<file path="config.mk">
export PLATFORM = ihp-sg13g2
export DESIGN_NAME = fetch_pc_unit_flat
export DESIGN_NICKNAME = d
export VERILOG_FILES = /design/src/rtl/fetch_pc_unit_if.sv /design/src/rtl/fetch_pc_unit.sv /design/src/flat_wrapper.sv
export SDC_FILE = /design/constraint.sdc
export NUM_CORES = 1
export LEC_CHECK = 0
export ABC_CLOCK_PERIOD_IN_PS = 3900
export BUFFER_PORTS_ARGS = -buffer_cell sg13g2_buf_2
export CORE_AREA = 20 20 156 172
export CTS_CLUSTER_DIAMETER = 50
export DETAILED_ROUTE_END_ITERATION = 12
export DIE_AREA = 0 0 176 192
export PLACE_DENSITY = 0.95
export SETUP_SLACK_MARGIN = 0.15
export SYNTH_ARGS = -nofsm -noshare
export SYNTH_HDL_FRONTEND = slang
export SYNTH_SLANG_ARGS = --single-unit
</file>
<file path="constraint.sdc">
create_clock -name clk -period 3.9 [get_ports clk]
set_input_delay 0.195 -clock clk [delete_from_list [all_inputs] [get_ports clk]]
set_output_delay 0.195 -clock clk [all_outputs]
set_load 0.01 [all_outputs]
</file>
<file path="src/rtl/fetch_pc_unit_if.sv">
// fetch_pc_unit_if: instruction-memory request/response bus between the fetch unit and imem
//   req   : fetch request, driven by the fetch unit
//   addr  : fetch address, driven by the fetch unit
//   valid : imem returns rdata this cycle
//   rdata : fetched instruction word
interface fetch_pc_unit_if #(
    parameter int ADDR_W = 32
);
    logic              req;
    logic [ADDR_W-1:0] addr;
    logic              valid;
    logic [31:0]       rdata;
    modport master (output req, addr, input valid, rdata);
    modport slave  (input req, addr, output valid, rdata);
endinterface

</file>
<file path="src/rtl/fetch_pc_unit.sv">
// fetch_pc_unit: PC register, FETCH/EXEC sequencing, next-PC selection and Z/N status flags
//   clk, rst_n        : clock, asynchronous active-low reset
//   imem              : instruction-memory bus (master side)
//   instr/instr_valid : latched instruction and its execute strobe
//   branch/jump/jpc/memread/statusregwrite : decoder controls
//   mem_ready/mem_rdata, rs_value, alu_zero/alu_neg : datapath inputs
//   pc/link_addr      : current PC and PC+4
//   flag_z/flag_n     : status flags
module fetch_pc_unit #(
    parameter int                ADDR_W   = 32,
    parameter logic [ADDR_W-1:0] RESET_PC = '0
) (
    input  logic              clk,
    input  logic              rst_n,
    fetch_pc_unit_if.master   imem,
    output logic [31:0]       instr,
    output logic              instr_valid,
    input  logic [1:0]        branch,
    input  logic              jump,
    input  logic              jpc,
    input  logic              memread,
    input  logic              statusregwrite,
    input  logic              mem_ready,
    input  logic [31:0]       mem_rdata,
    input  logic [31:0]       rs_value,
    input  logic              alu_zero,
    input  logic              alu_neg,
    output logic [ADDR_W-1:0] pc,
    output logic [ADDR_W-1:0] link_addr,
    output logic              flag_z,
    output logic              flag_n
);
    typedef enum logic {FETCH, EXEC} state_t;
    state_t            state_q, state_d;
    logic [ADDR_W-1:0] pc_q, pc_d, pc_plus4, br_tgt, target;
    logic [31:0]       instr_q, instr_d;
    logic              flag_z_q, flag_z_d, flag_n_q, flag_n_d;
    // req is registered so it stays low during reset and rises on the first edge after it
    logic              req_q, req_d;
    always_ff @(posedge clk or negedge rst_n) begin
        if (!rst_n) begin
            state_q  <= FETCH;
            pc_q     <= RESET_PC;
            instr_q  <= '0;
            flag_z_q <= 1'b0;
            flag_n_q <= 1'b0;
            req_q    <= 1'b0;
        end else begin
            state_q  <= state_d;
            pc_q     <= pc_d;
            instr_q  <= instr_d;
            flag_z_q <= flag_z_d;
            flag_n_q <= flag_n_d;
            req_q    <= req_d;
        end
    end
    always_comb begin
        state_d  = state_q;
        pc_d     = pc_q;
        instr_d  = instr_q;
        flag_z_d = flag_z_q;
        flag_n_d = flag_n_q;
        pc_plus4 = pc_q + ADDR_W'(4);
        br_tgt   = pc_plus4 + ADDR_W'({{14{instr_q[15]}}, instr_q[15:0], 2'b00});
        // balrn tests the flag as it stood before this instruction
        target   = jump                             ? ADDR_W'(mem_rdata) :
                   jpc                              ? br_tgt :
                   (branch == 2'b11 && flag_n_q)    ? ADDR_W'(rs_value) :
                   (branch == 2'b01 && alu_zero)    ? br_tgt :
                   (branch == 2'b10 && !alu_neg)    ? br_tgt : pc_plus4;
        if (state_q == FETCH) begin
            if (req_q && imem.valid) begin
                instr_d = imem.rdata;
                state_d = EXEC;
            end
        end else if (!(memread && !mem_ready)) begin
            pc_d    = {target[ADDR_W-1:2], 2'b00};
            state_d = FETCH;
            if (statusregwrite) begin
                flag_z_d = alu_zero;
                flag_n_d = alu_neg;
            end
        end
        req_d = state_d == FETCH;
    end
    assign imem.req    = req_q;
    assign imem.addr   = pc_q;
    assign instr       = instr_q;
    assign instr_valid = state_q == EXEC;
    assign pc          = pc_q;
    assign link_addr   = pc_plus4;
    assign flag_z      = flag_z_q;
    assign flag_n      = flag_n_q;
endmodule
</file>
<file path="src/flat_wrapper.sv">
// flat-port wrapper written by rule: the top's interface ports become plain ports
module fetch_pc_unit_flat 
#(
    parameter int                ADDR_W   = 32,
    parameter logic [ADDR_W-1:0] RESET_PC = '0
)
  (clk, rst_n, instr, instr_valid, branch, jump, jpc, memread, statusregwrite, mem_ready, mem_rdata, rs_value, alu_zero, alu_neg, pc, link_addr, flag_z, flag_n, imem_req, imem_addr, imem_valid, imem_rdata);
  fetch_pc_unit_if #(.ADDR_W(ADDR_W)) imem_i ();
  input  logic clk;
  input  logic rst_n;
  output logic [31:0] instr;
  output logic instr_valid;
  input  logic [1:0] branch;
  input  logic jump;
  input  logic jpc;
  input  logic memread;
  input  logic statusregwrite;
  input  logic mem_ready;
  input  logic [31:0] mem_rdata;
  input  logic [31:0] rs_value;
  input  logic alu_zero;
  input  logic alu_neg;
  output logic [ADDR_W-1:0] pc;
  output logic [ADDR_W-1:0] link_addr;
  output logic flag_z;
  output logic flag_n;
  output wire logic [$bits(imem_i.req)-1:0] imem_req;
  output wire logic [$bits(imem_i.addr)-1:0] imem_addr;
  input wire logic [$bits(imem_i.valid)-1:0] imem_valid;
  input wire logic [$bits(imem_i.rdata)-1:0] imem_rdata;
  assign imem_req = imem_i.req;
  assign imem_addr = imem_i.addr;
  assign imem_i.valid = imem_valid;
  assign imem_i.rdata = imem_rdata;
  fetch_pc_unit #(.ADDR_W(ADDR_W), .RESET_PC(RESET_PC)) u_core (.clk(clk), .rst_n(rst_n), .imem(imem_i), .instr(instr), .instr_valid(instr_valid), .branch(branch), .jump(jump), .jpc(jpc), .memread(memread), .statusregwrite(statusregwrite), .mem_ready(mem_ready), .mem_rdata(mem_rdata), .rs_value(rs_value), .alu_zero(alu_zero), .alu_neg(alu_neg), .pc(pc), .link_addr(link_addr), .flag_z(flag_z), .flag_n(flag_n));
endmodule
</file>
==> results.ini, run 1 <==
[global_route]
antenna_found_initial=0
grt_pass1_vias=6886
grt_util_metal2=0.340
grt_max_degree=17
metal4_usage=0.0168
grt-ovfl-total=0
metal3_usage=0.191
track_usage=0.132
grt_pass1_wl_mm=50.0
top_usage_layer=Metal2

[min_path]
hold_depth=2
hold_class=in2reg

[floorplanning]
die_area_sq_um=33800
row_count=39
io_pins=240
die_x_um=176
die_y_um=192
initial_core_util=0.576
taps=0
core_area_sq_um=20000

[outcome]
status=finished with violations
violations=fanout limit

[yosys]
synth_top_area_cell=dfrbpq_1
synth_area_per_cell_sq_um=13.1
ys.flop_type=dfrbpq_1
syn_inst=882
synth_comb_area_leader=simple AND/OR/NAND/NOR gates
synth_xor_area_frac=0.0692
synth_top_area_frac=0.280
synth_compound_area_frac=0.205
synth-seq-area-share=0.280
muxShareOfSynthArea=0.0912
yosys.area_share.simple=0.237
yosysWarnings=1
synth_area_leaders=dfrbpq_1 (28%), mux2_1 (9.1%), o21ai_1 (7.2%), buf_1 (6.4%), a21oi_1 (5.6%)
ys_ff_latch=66
synthesis.area_sq_um=11500
ys_types=37

[power_and_ir_drop]
p_int_uw=2970
ir_drop_mv=4.01
swShare=0.386
p_clk_frac=0.185
power.share.sequential=0.316
power_switching_uw=1870
pwr-share-comb=0.499
powerDensity_nw_per_um2=348
p_leak_uw=0.480
power.total_uw=4840

[cells_and_area]
area_delta_synth_final_pct=20.7
fin_nets=1195
antennaDiodeCount=0
mostFrequentLayoutCells=buf_2 (229), o21ai_1 (92), buf_1 (78)
drive_gt1_frac=0.234
layout_commonest_cell=buf_2

[worst_setup_path]
cp-start-kind=flop
critPathMaxFanout=8
critical_path_class=reg2reg
reg2reg_depth=15
cp-end-kind=flop
required_ns=4.08
arrival_ns=3.07

[clock_tree]
clock_path_buffers=2
cts-htree-levels=4
cts_tree=done
ctsResizeCount=0
clkSinkCount=66
root_buffer=buf_8
cts_inserted_buffers=17
cts_setup_buffers=0
clkSlewWorstSetupHoldPaths_ns=0.03
clk_latency_ns=0.30
postCtsHoldBufs=0

[timing]
relSlewSlack=0.799
post-route-period-util=0.740
rsz0062_at_grt=false
skew_ns=0.0142
drv_fanout=1
setup_viol=0
finalWorstPathRequiredPeriod_ns=2.88
hold_viol=0
timing.fmax_mhz=347
drv_slew=0
setup_tns_ns=0
worst_pin_slew_ns=0.504

[flow_run]
drv_cap=0

[drt]
viasPerCell=6.65
final_antenna_net_count=0
wl_mm=33.9
drt_iter0_drc=560
via_count=7313
first_pass_iters=5
remaining_drc_errors=0
wire_per_inst_um=30.8

[placement]
place_congestion=0.603
numPortBuffers=229
dp_hpwl_mm=27.2

## sequential cells by signal, indices dropped and copies added (netlist names)
register / flops
u_core.imem.addr: 30
u_core.flag_z: 1
u_core.flag_n: 1
u_core.instr_valid: 1
u_core.instr: 32
u_core.imem.req: 1
## worst max-delay path, stage by stage, from the launching register on
cell and delay [ns]:
dfrbpq_1 0.27, and4_1 0.23, buf_1 0.18, buf_1 0.16
and4_1 0.27, xnor2_1 0.22, inv_4 0.08, nor2_2 0.06
a221oi_1 0.27, nand2_1 0.11, a21oi_2 0.13, buf_1 0.22
mux2_1 0.22, mux2_1 0.12, o21ai_1 0.10, a21o_1 0.12
## path summary, 6_finish.rpt
check | slack [ns] | endpoint | startpoint
setup / recovery | 1.02 | u_core.imem.addr[20] | u_core.imem.addr[5]
hold reg to reg | 0.30 | u_core.imem.addr[7] | u_core.imem.addr[7]
setup reg to reg | 1.02 | u_core.imem.addr[20] | u_core.imem.addr[5]
hold / removal | 0.09 | u_core.instr[11] | imem_rdata[11]
max in group asynchronous | 3.03 | u_core.imem.addr[29] | rst_n
min in group asynchronous | 0.12 | u_core.instr[15] | rst_n
## cell usage after synthesis, types with 9 or more instances
| cell | count |
|---|---|
| a21o_1 | 28 |
| a21oi_1 | 71 |
| a221oi_1 | 16 |
| a22oi_1 | 23 |
| and2_1 | 26 |
| and3_1 | 13 |
| and4_1 | 11 |
| buf_1 | 101 |
| buf_2 | 12 |
| buf_8 | 10 |
| dfrbpq_1 | 66 |
| inv_1 | 39 |
| mux2_1 | 58 |
| nand2_1 | 70 |
| nand2b_1 | 17 |
| nand3_1 | 28 |
| nand3b_1 | 10 |
| nand4_1 | 12 |
| nor2_1 | 60 |
| nor3_1 | 25 |
| o21ai_1 | 92 |
| or2_1 | 9 |
| xnor2_1 | 40 |
| xor2_1 | 15 |
## per-stage QoR
step                      std cells  instance area [sq um]  hold WS [ns]  utilization  setup slack (ns)
after CTS                      1099                  13900        0.0635        0.695              1.07
final                          1099                  13900        0.0882        0.695              1.02
after global placement         1068                  13100         0.281        0.654              1.19
after detailed placement       1068                  13100         0.298        0.654              1.10
after floorplan                 887                  11600         0.292            -              1.74
after global routing           1099                  13900        0.0325        0.695             0.845
## final cells by class
| cell class | count | area (sq um) |
|---|---|---|
| inverters | 41 | 230 |
| clock buffers | 17 | 749 |
| multi-input cells | 648 | 6940 |
| fillers | 977 | 6110 |
| repair buffers | 307 | 2640 |
| flip-flops and latches | 66 | 3230 |
| tie cells | 6 | 43.5 |
| clock inverters | 14 | 76.2 |
## layer usage
metal / wire, um / part of all wire
Metal2: 16400 / 0.48
Metal4: 3250 / 0.096
Metal3: 14100 / 0.42
Metal5: 52 / 0.0015
## kinds of logic (layout without fill, tap and decap cells)
| group | after synthesis | in the layout |
|---|---|---|
| xor+xnor | 55 | 55 |
| flops | 66 | 66 |
| simple gates | 302 | 302 |
| mux | 58 | 58 |
| other cells | 1 | 6 |
| buf+inv | 167 | 379 |
| compound gates | 233 | 233 |
## power by group through the flow
stage | sequential [uW] | combinational, uW | clock, uW
6_report | 1530 | 2420 | 895
5_1_grt | 1560 | 2620 | 934
4_1_cts | 1530 | 2390 | 904
3_5_place_dp | 1530 | 2360 | 0
3_3_place_gp | 1520 | 2290 | 0
2_1_floorplan | 1470 | 1700 | 0
Note: power is estimated with default switching activity, not from simulation.
==> run 2: changes to the inputs <==
--- a/config.mk
+++ b/config.mk
@@ -5,13 +5,14 @@
 export SDC_FILE = /design/constraint.sdc
 export NUM_CORES = 1
 export LEC_CHECK = 0
-export ABC_CLOCK_PERIOD_IN_PS = 3900
+export ABC_AREA = 1
+export ABC_CLOCK_PERIOD_IN_PS = 2420
 export BUFFER_PORTS_ARGS = -buffer_cell sg13g2_buf_2
-export CORE_AREA = 20 20 156 172
+export CORE_AREA = 20 20 157 174
 export CTS_CLUSTER_DIAMETER = 50
 export DETAILED_ROUTE_END_ITERATION = 12
-export DIE_AREA = 0 0 176 192
-export PLACE_DENSITY = 0.95
+export DIE_AREA = 0 0 177 194
+export PLACE_DENSITY = 0.88
 export SETUP_SLACK_MARGIN = 0.15
 export SYNTH_ARGS = -nofsm -noshare
 export SYNTH_HDL_FRONTEND = slang
==> constraint.sdc (replaced) <==
create_clock -name clk -period 2.42 [get_ports clk]
set_input_delay 0.121 -clock clk [delete_from_list [all_inputs] [get_ports clk]]
set_output_delay 0.121 -clock clk [all_outputs]
set_load 0.01 [all_outputs]
==> results.ini, run 2 <==
[yosys]
yosys-top-cells-count=nand2_1 (114), a21oi_1 (97), inv_1 (92)  ; was buf_1 (101), o21ai_1 (92), a21oi_1 (71)
synth.most_common_cell=nand2_1  ; was buf_1
synth_area_per_cell_sq_um=12.2  ; was 13.1 sq um
synth_top_area_frac=0.347  ; was 0.280
syn_inst=765  ; was 882
ys_ff_latch=66  ; unchanged
yosysWarnings=1  ; unchanged
synth-seq-area-share=0.347  ; was 0.280
ys.flop_type=dfrbpq_1  ; unchanged
synth_area_leaders=dfrbpq_1 (35%), a21oi_1 (9.4%), nand2_1 (8.9%), o21ai_1 (6.7%), xnor2_1 (5.6%)  ; was dfrbpq_1 (28%), mux2_1 (9.1%), o21ai_1 (7.2%), buf_1 (6.4%), a21oi_1 (5.6%)
synthesis.area_sq_um=9330  ; was 11500 sq um
ys_types=29  ; was 37
synth_top_area_cell=dfrbpq_1  ; unchanged

[min_path]
hold_class=in2reg  ; unchanged
hold_end=u_core.instr[4]  ; was u_core.instr[11]
min_from=imem_rdata[4]  ; was imem_rdata[11]
hold_depth=3  ; was 2

[drt]
via_count=7598  ; was 7313
wl_mm=34.9  ; was 33.9 mm
final_antenna_net_count=0  ; unchanged
wire_per_inst_um=26.2  ; was 30.8 um
drt_iter0_drc=794  ; was 560
first_pass_iters=5  ; unchanged
viasPerCell=5.70  ; was 6.65
remaining_drc_errors=0  ; unchanged

[worst_setup_path]
cp_top_family=buffers and inverters  ; was simple AND/OR/NAND/NOR gates
critical_path_class=reg2reg  ; unchanged
crit_buf_inv=18  ; was 4
r2r-end=u_core.imem.addr[16]  ; was u_core.imem.addr[20]
critPathMaxFanout=3  ; was 8
reg2reg_depth=37  ; was 15
max_stage_delay_ns=0.20  ; was 0.27 ns
timing.rr.start=u_core.imem.addr[2]  ; was u_core.imem.addr[5]
r2r_setup_slack_ns=-0.80  ; was 1.02 ns
cp-start-kind=flop  ; unchanged
cpMostUsedCell=buf_1  ; unchanged
cp-end-kind=flop  ; unchanged
required_ns=2.59  ; was 4.08 ns
slowest_stage=dfrbpq_2  ; was dfrbpq_1
arrival_ns=3.39  ; was 3.07 ns

[power_and_ir_drop]
ir_drop_mv=9.78  ; was 4.01 mV
powerDensity_nw_per_um2=670  ; was 348 nW/um^2
power.total_uw=10100  ; was 4840 uW
p_leak_uw=0.490  ; was 0.480 uW

[timing]
drv_slew=0  ; unchanged
post-route-worst-setup-slack_ns=-0.803  ; was 1.02 ns
rsz0062_at_grt=true  ; was false
finalWorstPathRequiredPeriod_ns=3.22  ; was 2.88 ns
drv_fanout=1  ; unchanged
post-route-period-util=1.33  ; was 0.740
hold_viol=0  ; unchanged
timing.fmax_mhz=310  ; was 347 MHz
worst_pin_slew_ns=0.415  ; was 0.504 ns
skew_ns=0.00879  ; was 0.0142 ns
relSlewSlack=0.835  ; was 0.799
setup_viol=31  ; was 0

[clock_tree]
cts-htree-levels=4  ; unchanged
root_buffer=buf_8  ; unchanged
clk_latency_ns=0.29  ; was 0.30 ns
clkSlewWorstSetupHoldPaths_ns=0.03  ; about the same
cts_tree=done  ; unchanged
clock_path_buffers=2  ; unchanged
clkSinkCount=66  ; unchanged
cts_inserted_buffers=17  ; unchanged

[cells_and_area]
layout_commonest_cell=buf_1  ; was buf_2
antennaDiodeCount=0  ; unchanged
mostFrequentLayoutCells=buf_1 (322), buf_2 (254), inv_1 (95)  ; was buf_2 (229), o21ai_1 (92), buf_1 (78)
largest_register_ffs=32  ; unchanged
drive_gt1_frac=0.282  ; was 0.234
design_area_sq_um=15000  ; was 13900 sq um
area_delta_synth_final_pct=61.1  ; was 20.7%
fin_nets=1428  ; was 1195

[global_route]
track_usage=0.121  ; was 0.132
grt_pass1_wl_mm=46.2  ; was 50.0 mm
antenna_found_initial=0  ; unchanged
grt-ovfl-total=0  ; unchanged
grt_pass1_vias=6451  ; was 6886
grt_max_degree=17  ; unchanged

[floorplanning]
core_area_sq_um=20700  ; was 20000 sq um
row_count=40  ; was 39
die_area_sq_um=34300  ; was 33800 sq um
initial_core_util=0.451  ; was 0.576
die_y_um=194  ; was 192 um
taps=0  ; unchanged
die_x_um=177  ; was 176 um
io_pins=240  ; unchanged

[flow_run]
drv_cap=0  ; unchanged

[placement]
dp_hpwl_mm=24.2  ; was 27.2 mm
dpl_cell_area_sq_um=12700  ; was 13100 sq um
place_congestion=0.583  ; was 0.603
numPortBuffers=229  ; unchanged

[outcome]
status=finished with violations  ; unchanged
violations=fanout limit, setup timing  ; was fanout limit

## run 2: changes by cell type in the layout (fill, tap and decap cells not counted), moves of 16 or more
cell,delta
inv_1,+42
nor3_1,-25
buf_1,+244
and2_1,-20
dlygate4sd3_1,+16
o21ai_1,-23
a21o_1,-26
buf_2,+25
nor2_2,+19
mux2_1,-39
nand2_2,+42
## run 2: kinds of logic after synthesis
group / synth area share
buf+inv: 0.111
flops: 0.347
other cells: 0.000778
simple gates: 0.252
mux: 0.0370
xor+xnor: 0.0654
compound gates: 0.187
## run 2: worst min-delay path, delay by kind of cell
family	cells	cell delay, ns
AO/OA/AOI/OAI	1	0.03
AND/OR/NAND/NOR	1	0.06
buffers and inverters	1	0.06
## run 2: through the flow
stage          hold slack (ns)  std cells  setup WS (ns)  TNS [ns]  utilization
3_5_place_dp             0.300       1163         -0.523     -4.68        0.612
6_report                0.0139       1332         -0.803    -16.68        0.726
5_1_grt                0.00253       1332         -0.989    -23.42        0.726
2_1_floorplan            0.218        770         -0.736     -6.07            -
3_3_place_gp             0.294       1163         -0.319     -2.01        0.612
4_1_cts               0.000322       1271         -0.459     -7.30        0.694
## run 2: worst max-delay path by stage
stage | slack (ns) | endpoint | cells after the start | from
after floorplan | -0.74 | u_core.imem.addr[31] | 33 | u_core.imem.addr[2]
after global placement | -0.32 | u_core.imem.addr[31] | 32 | u_core.imem.addr[3]
after detailed placement | -0.52 | u_core.imem.addr[30] | 36 | u_core.imem.addr[2]
after CTS | -0.46 | u_core.imem.addr[29] | 30 | u_core.imem.addr[2]
after global routing | -0.99 | u_core.imem.addr[16] | 35 | u_core.imem.addr[2]
final | -0.80 | u_core.imem.addr[16] | 37 | u_core.imem.addr[2]
## run 2: per-layer routing
metal | GRT usage | wire length (um) | vias to the layer above
Metal5 | 0 | 3 | -
Metal4 | 0.00581 | 4430 | 4
Metal3 | 0.165 | 12900 | 623
Metal2 | 0.338 | 17500 | 3352
Metal1 | - | - | 3619
## run 2: repair_timing
item	CTS	global route
hold endpoints to repair	13	3
setup buffers	64	58
pin swaps	29	31
endpoints found under the setup margin	26	37
hold buffers	13	3
gates resized for setup	45	51
## run 2: final cells by class
class / instances / area, sq um
fillers: 916 / 5660
multi-input cells: 535 / 5280
repair buffers: 601 / 5110
flip-flops and latches: 66 / 3240
clock buffers: 17 / 749
inverters: 93 / 532
clock inverters: 14 / 76.2
tie cells: 6 / 43.5
## run 2: where the power goes
part / switching (uW) / internal, uW
Sequential: 309 / 2200
Clock: 447 / 1000
Combinational: 3270 / 2830
Total: 4030 / 6040
==> run 3: changes to the inputs <==
--- a/config.mk
+++ b/config.mk
@@ -6,7 +6,7 @@
 export NUM_CORES = 1
 export LEC_CHECK = 0
 export ABC_AREA = 1
-export ABC_CLOCK_PERIOD_IN_PS = 2420
+export ABC_CLOCK_PERIOD_IN_PS = 2650
 export BUFFER_PORTS_ARGS = -buffer_cell sg13g2_buf_2
 export CORE_AREA = 20 20 157 174
 export CTS_CLUSTER_DIAMETER = 50
==> constraint.sdc (replaced) <==
create_clock -name clk -period 2.65 [get_ports clk]
set_input_delay 0.1325 -clock clk [delete_from_list [all_inputs] [get_ports clk]]
set_output_delay 0.1325 -clock clk [all_outputs]
set_load 0.01 [all_outputs]
==> results.ini, run 3 (synthesized netlist as in run 2, its figures left out) <==
[outcome]
status=finished with violations  ; unchanged
violations=fanout limit, setup timing  ; unchanged

[worst_setup_path]
crit_buf_inv=29  ; was 18
critical_path_class=reg2out  ; was reg2reg
max_stage_delay_ns=0.19  ; was 0.20 ns
cpMostUsedCell=buf_1  ; unchanged
arrival_ns=3.15  ; was 3.39 ns
cp-start-kind=flop  ; unchanged
cp-end-kind=primary output  ; was flop
slowest_stage=dfrbpq_1  ; was dfrbpq_2
required_ns=2.52  ; was 2.59 ns
cp_top_family=buffers and inverters  ; unchanged
critPathMaxFanout=3  ; unchanged

[drt]
remaining_drc_errors=0  ; unchanged
final_antenna_net_count=0  ; unchanged
via_count=7118  ; was 7598
viasPerCell=5.60  ; was 5.70
wl_mm=33.2  ; was 34.9 mm
drt_iter0_drc=462  ; was 794
wire_per_inst_um=26.1  ; was 26.2 um
first_pass_iters=4  ; was 5

[timing]
worst_pin_slew_ns=0.439  ; was 0.415 ns
finalWorstPathRequiredPeriod_ns=3.28
hold_viol=0  ; unchanged
post-route-worst-setup-slack_ns=-0.633  ; was -0.803 ns
post-route-period-util=1.24
drv_slew=0  ; unchanged
relSlewSlack=0.825  ; was 0.835
setup_tns_ns=-7.96  ; was -16.68 ns
timing.fmax_mhz=305
skew_ns=0.0173  ; was 0.00879 ns
rsz0062_at_grt=true  ; unchanged
finalHoldWorstSlack_ns=0.0201  ; was 0.0139 ns
setup_viol=22  ; was 31
drv_fanout=1  ; unchanged

[cells_and_area]
fin_nets=1367  ; was 1428
final_cells=1271  ; was 1332
mostFrequentLayoutCells=buf_2 (256), buf_1 (250), inv_1 (98)  ; was buf_1 (322), buf_2 (254), inv_1 (95)
layout_commonest_cell=buf_2  ; was buf_1
design_area_sq_um=14600  ; was 15000 sq um
drive_gt1_frac=0.286  ; was 0.282
fill_cells=982  ; was 916
largest_register_ffs=32  ; unchanged
area_delta_synth_final_pct=56.8  ; was 61.1%
antennaDiodeCount=0  ; unchanged

[floorplanning]
die_y_um=194  ; unchanged
core_area_sq_um=20700  ; unchanged
die_x_um=177  ; unchanged
initial_core_util=0.451  ; unchanged
io_pins=240  ; unchanged
taps=0  ; unchanged
die_area_sq_um=34300  ; unchanged
row_count=40  ; unchanged

[placement]
dp_slack_ns=-0.268  ; was -0.523 ns
dp_hpwl_mm=24.3  ; was 24.2 mm
numPortBuffers=229  ; unchanged
place_congestion=0.587  ; was 0.583
dpl_cell_area_sq_um=12500  ; was 12700 sq um
dp_cells=1139  ; was 1163

[global_route]
grt-ovfl-total=0  ; unchanged
grt_max_degree=17  ; unchanged
track_usage=0.120  ; was 0.121
grt_pass1_vias=6540  ; was 6451
antenna_found_initial=0  ; unchanged
grt_pass1_wl_mm=45.7  ; was 46.2 mm

[clock_tree]
clock_path_buffers=2  ; unchanged
clkSlewWorstSetupHoldPaths_ns=0.03  ; about the same
cts-htree-levels=4  ; unchanged
cts_tree=done  ; unchanged
root_buffer=buf_8  ; unchanged
clk_latency_ns=0.30  ; was 0.29 ns
clkSinkCount=66  ; unchanged
cts_inserted_buffers=17  ; unchanged

[min_path]
hold_class=in2reg  ; unchanged

[power_and_ir_drop]
p_leak_uw=0.507  ; was 0.490 uW
powerDensity_nw_per_um2=599  ; was 670 nW/um^2
ir_drop_mv=8.67  ; was 9.78 mV

[flow_run]
drv_cap=0  ; unchanged

run 3: where the power goes:
group	internal, uW	switching [uW]
combinational	2400	2740
clock	918	400
sequential	2010	290
total	5330	3430
run 3: per-layer routing:
layer   up-vias  GRT usage  wire, um  share of wire
Metal3      470      0.166     12600           0.38
Metal2     3141      0.328     17400           0.52
Metal4        7    0.00932      3200          0.096
Metal5        -          0        36         0.0011
Metal1     3500          -         -              -
run 3: path summary, 6_finish.rpt:
check	from	endpoint	slack (ns)	cells past startpoint
worst min-delay path	imem_rdata[14]	u_core.instr[14]	0.02	3
worst min register to register	u_core.instr[18]	u_core.instr[18]	0.32	1
min in group asynchronous	rst_n	u_core.instr[24]	0.23	2
worst max register to register	u_core.imem.addr[3]	u_core.imem.addr[16]	-0.62	36
max in group asynchronous	rst_n	u_core.imem.addr[20]	1.84	4
worst max-delay path	u_core.imem.addr[3]	link_addr[10]	-0.63	34
run 3: layout make-up:
cell class	instances	area (sq um)	area share
inverters	93	526	0.0360
repair buffers	540	4760	0.326
clock buffers	17	749	0.0512
flip-flops and latches	66	3240	0.221
tie cells	6	43.5	0.00298
clock inverters	14	76.2	0.00521
multi-input cells	535	5230	0.358
run 3: per-stage QoR:
step,total power (uW),utilization
floorplan,4650,-
global placement,6330,0.604
detailed placement,6480,0.604
CTS,8170,0.669
global route,9300,0.707
finish,8760,0.707
run 3: timing repair:
item	in CTS	in global routing
pin swaps	16	33
setup buffers	55	23
hold buffers	0	23
hold endpoints to repair	0	23
setup endpoints to repair	19	29
gates resized for setup	35	55
run 3: worst reg2reg max path: cells and delay by family, from the launching register on:
kind / cells / stage delay [ns]
flops: 1 / 0.19
compound gates: 2 / 0.17
buf+inv: 20 / 1.41
simple gates: 13 / 1.25
xor+xnor: 1 / 0.12
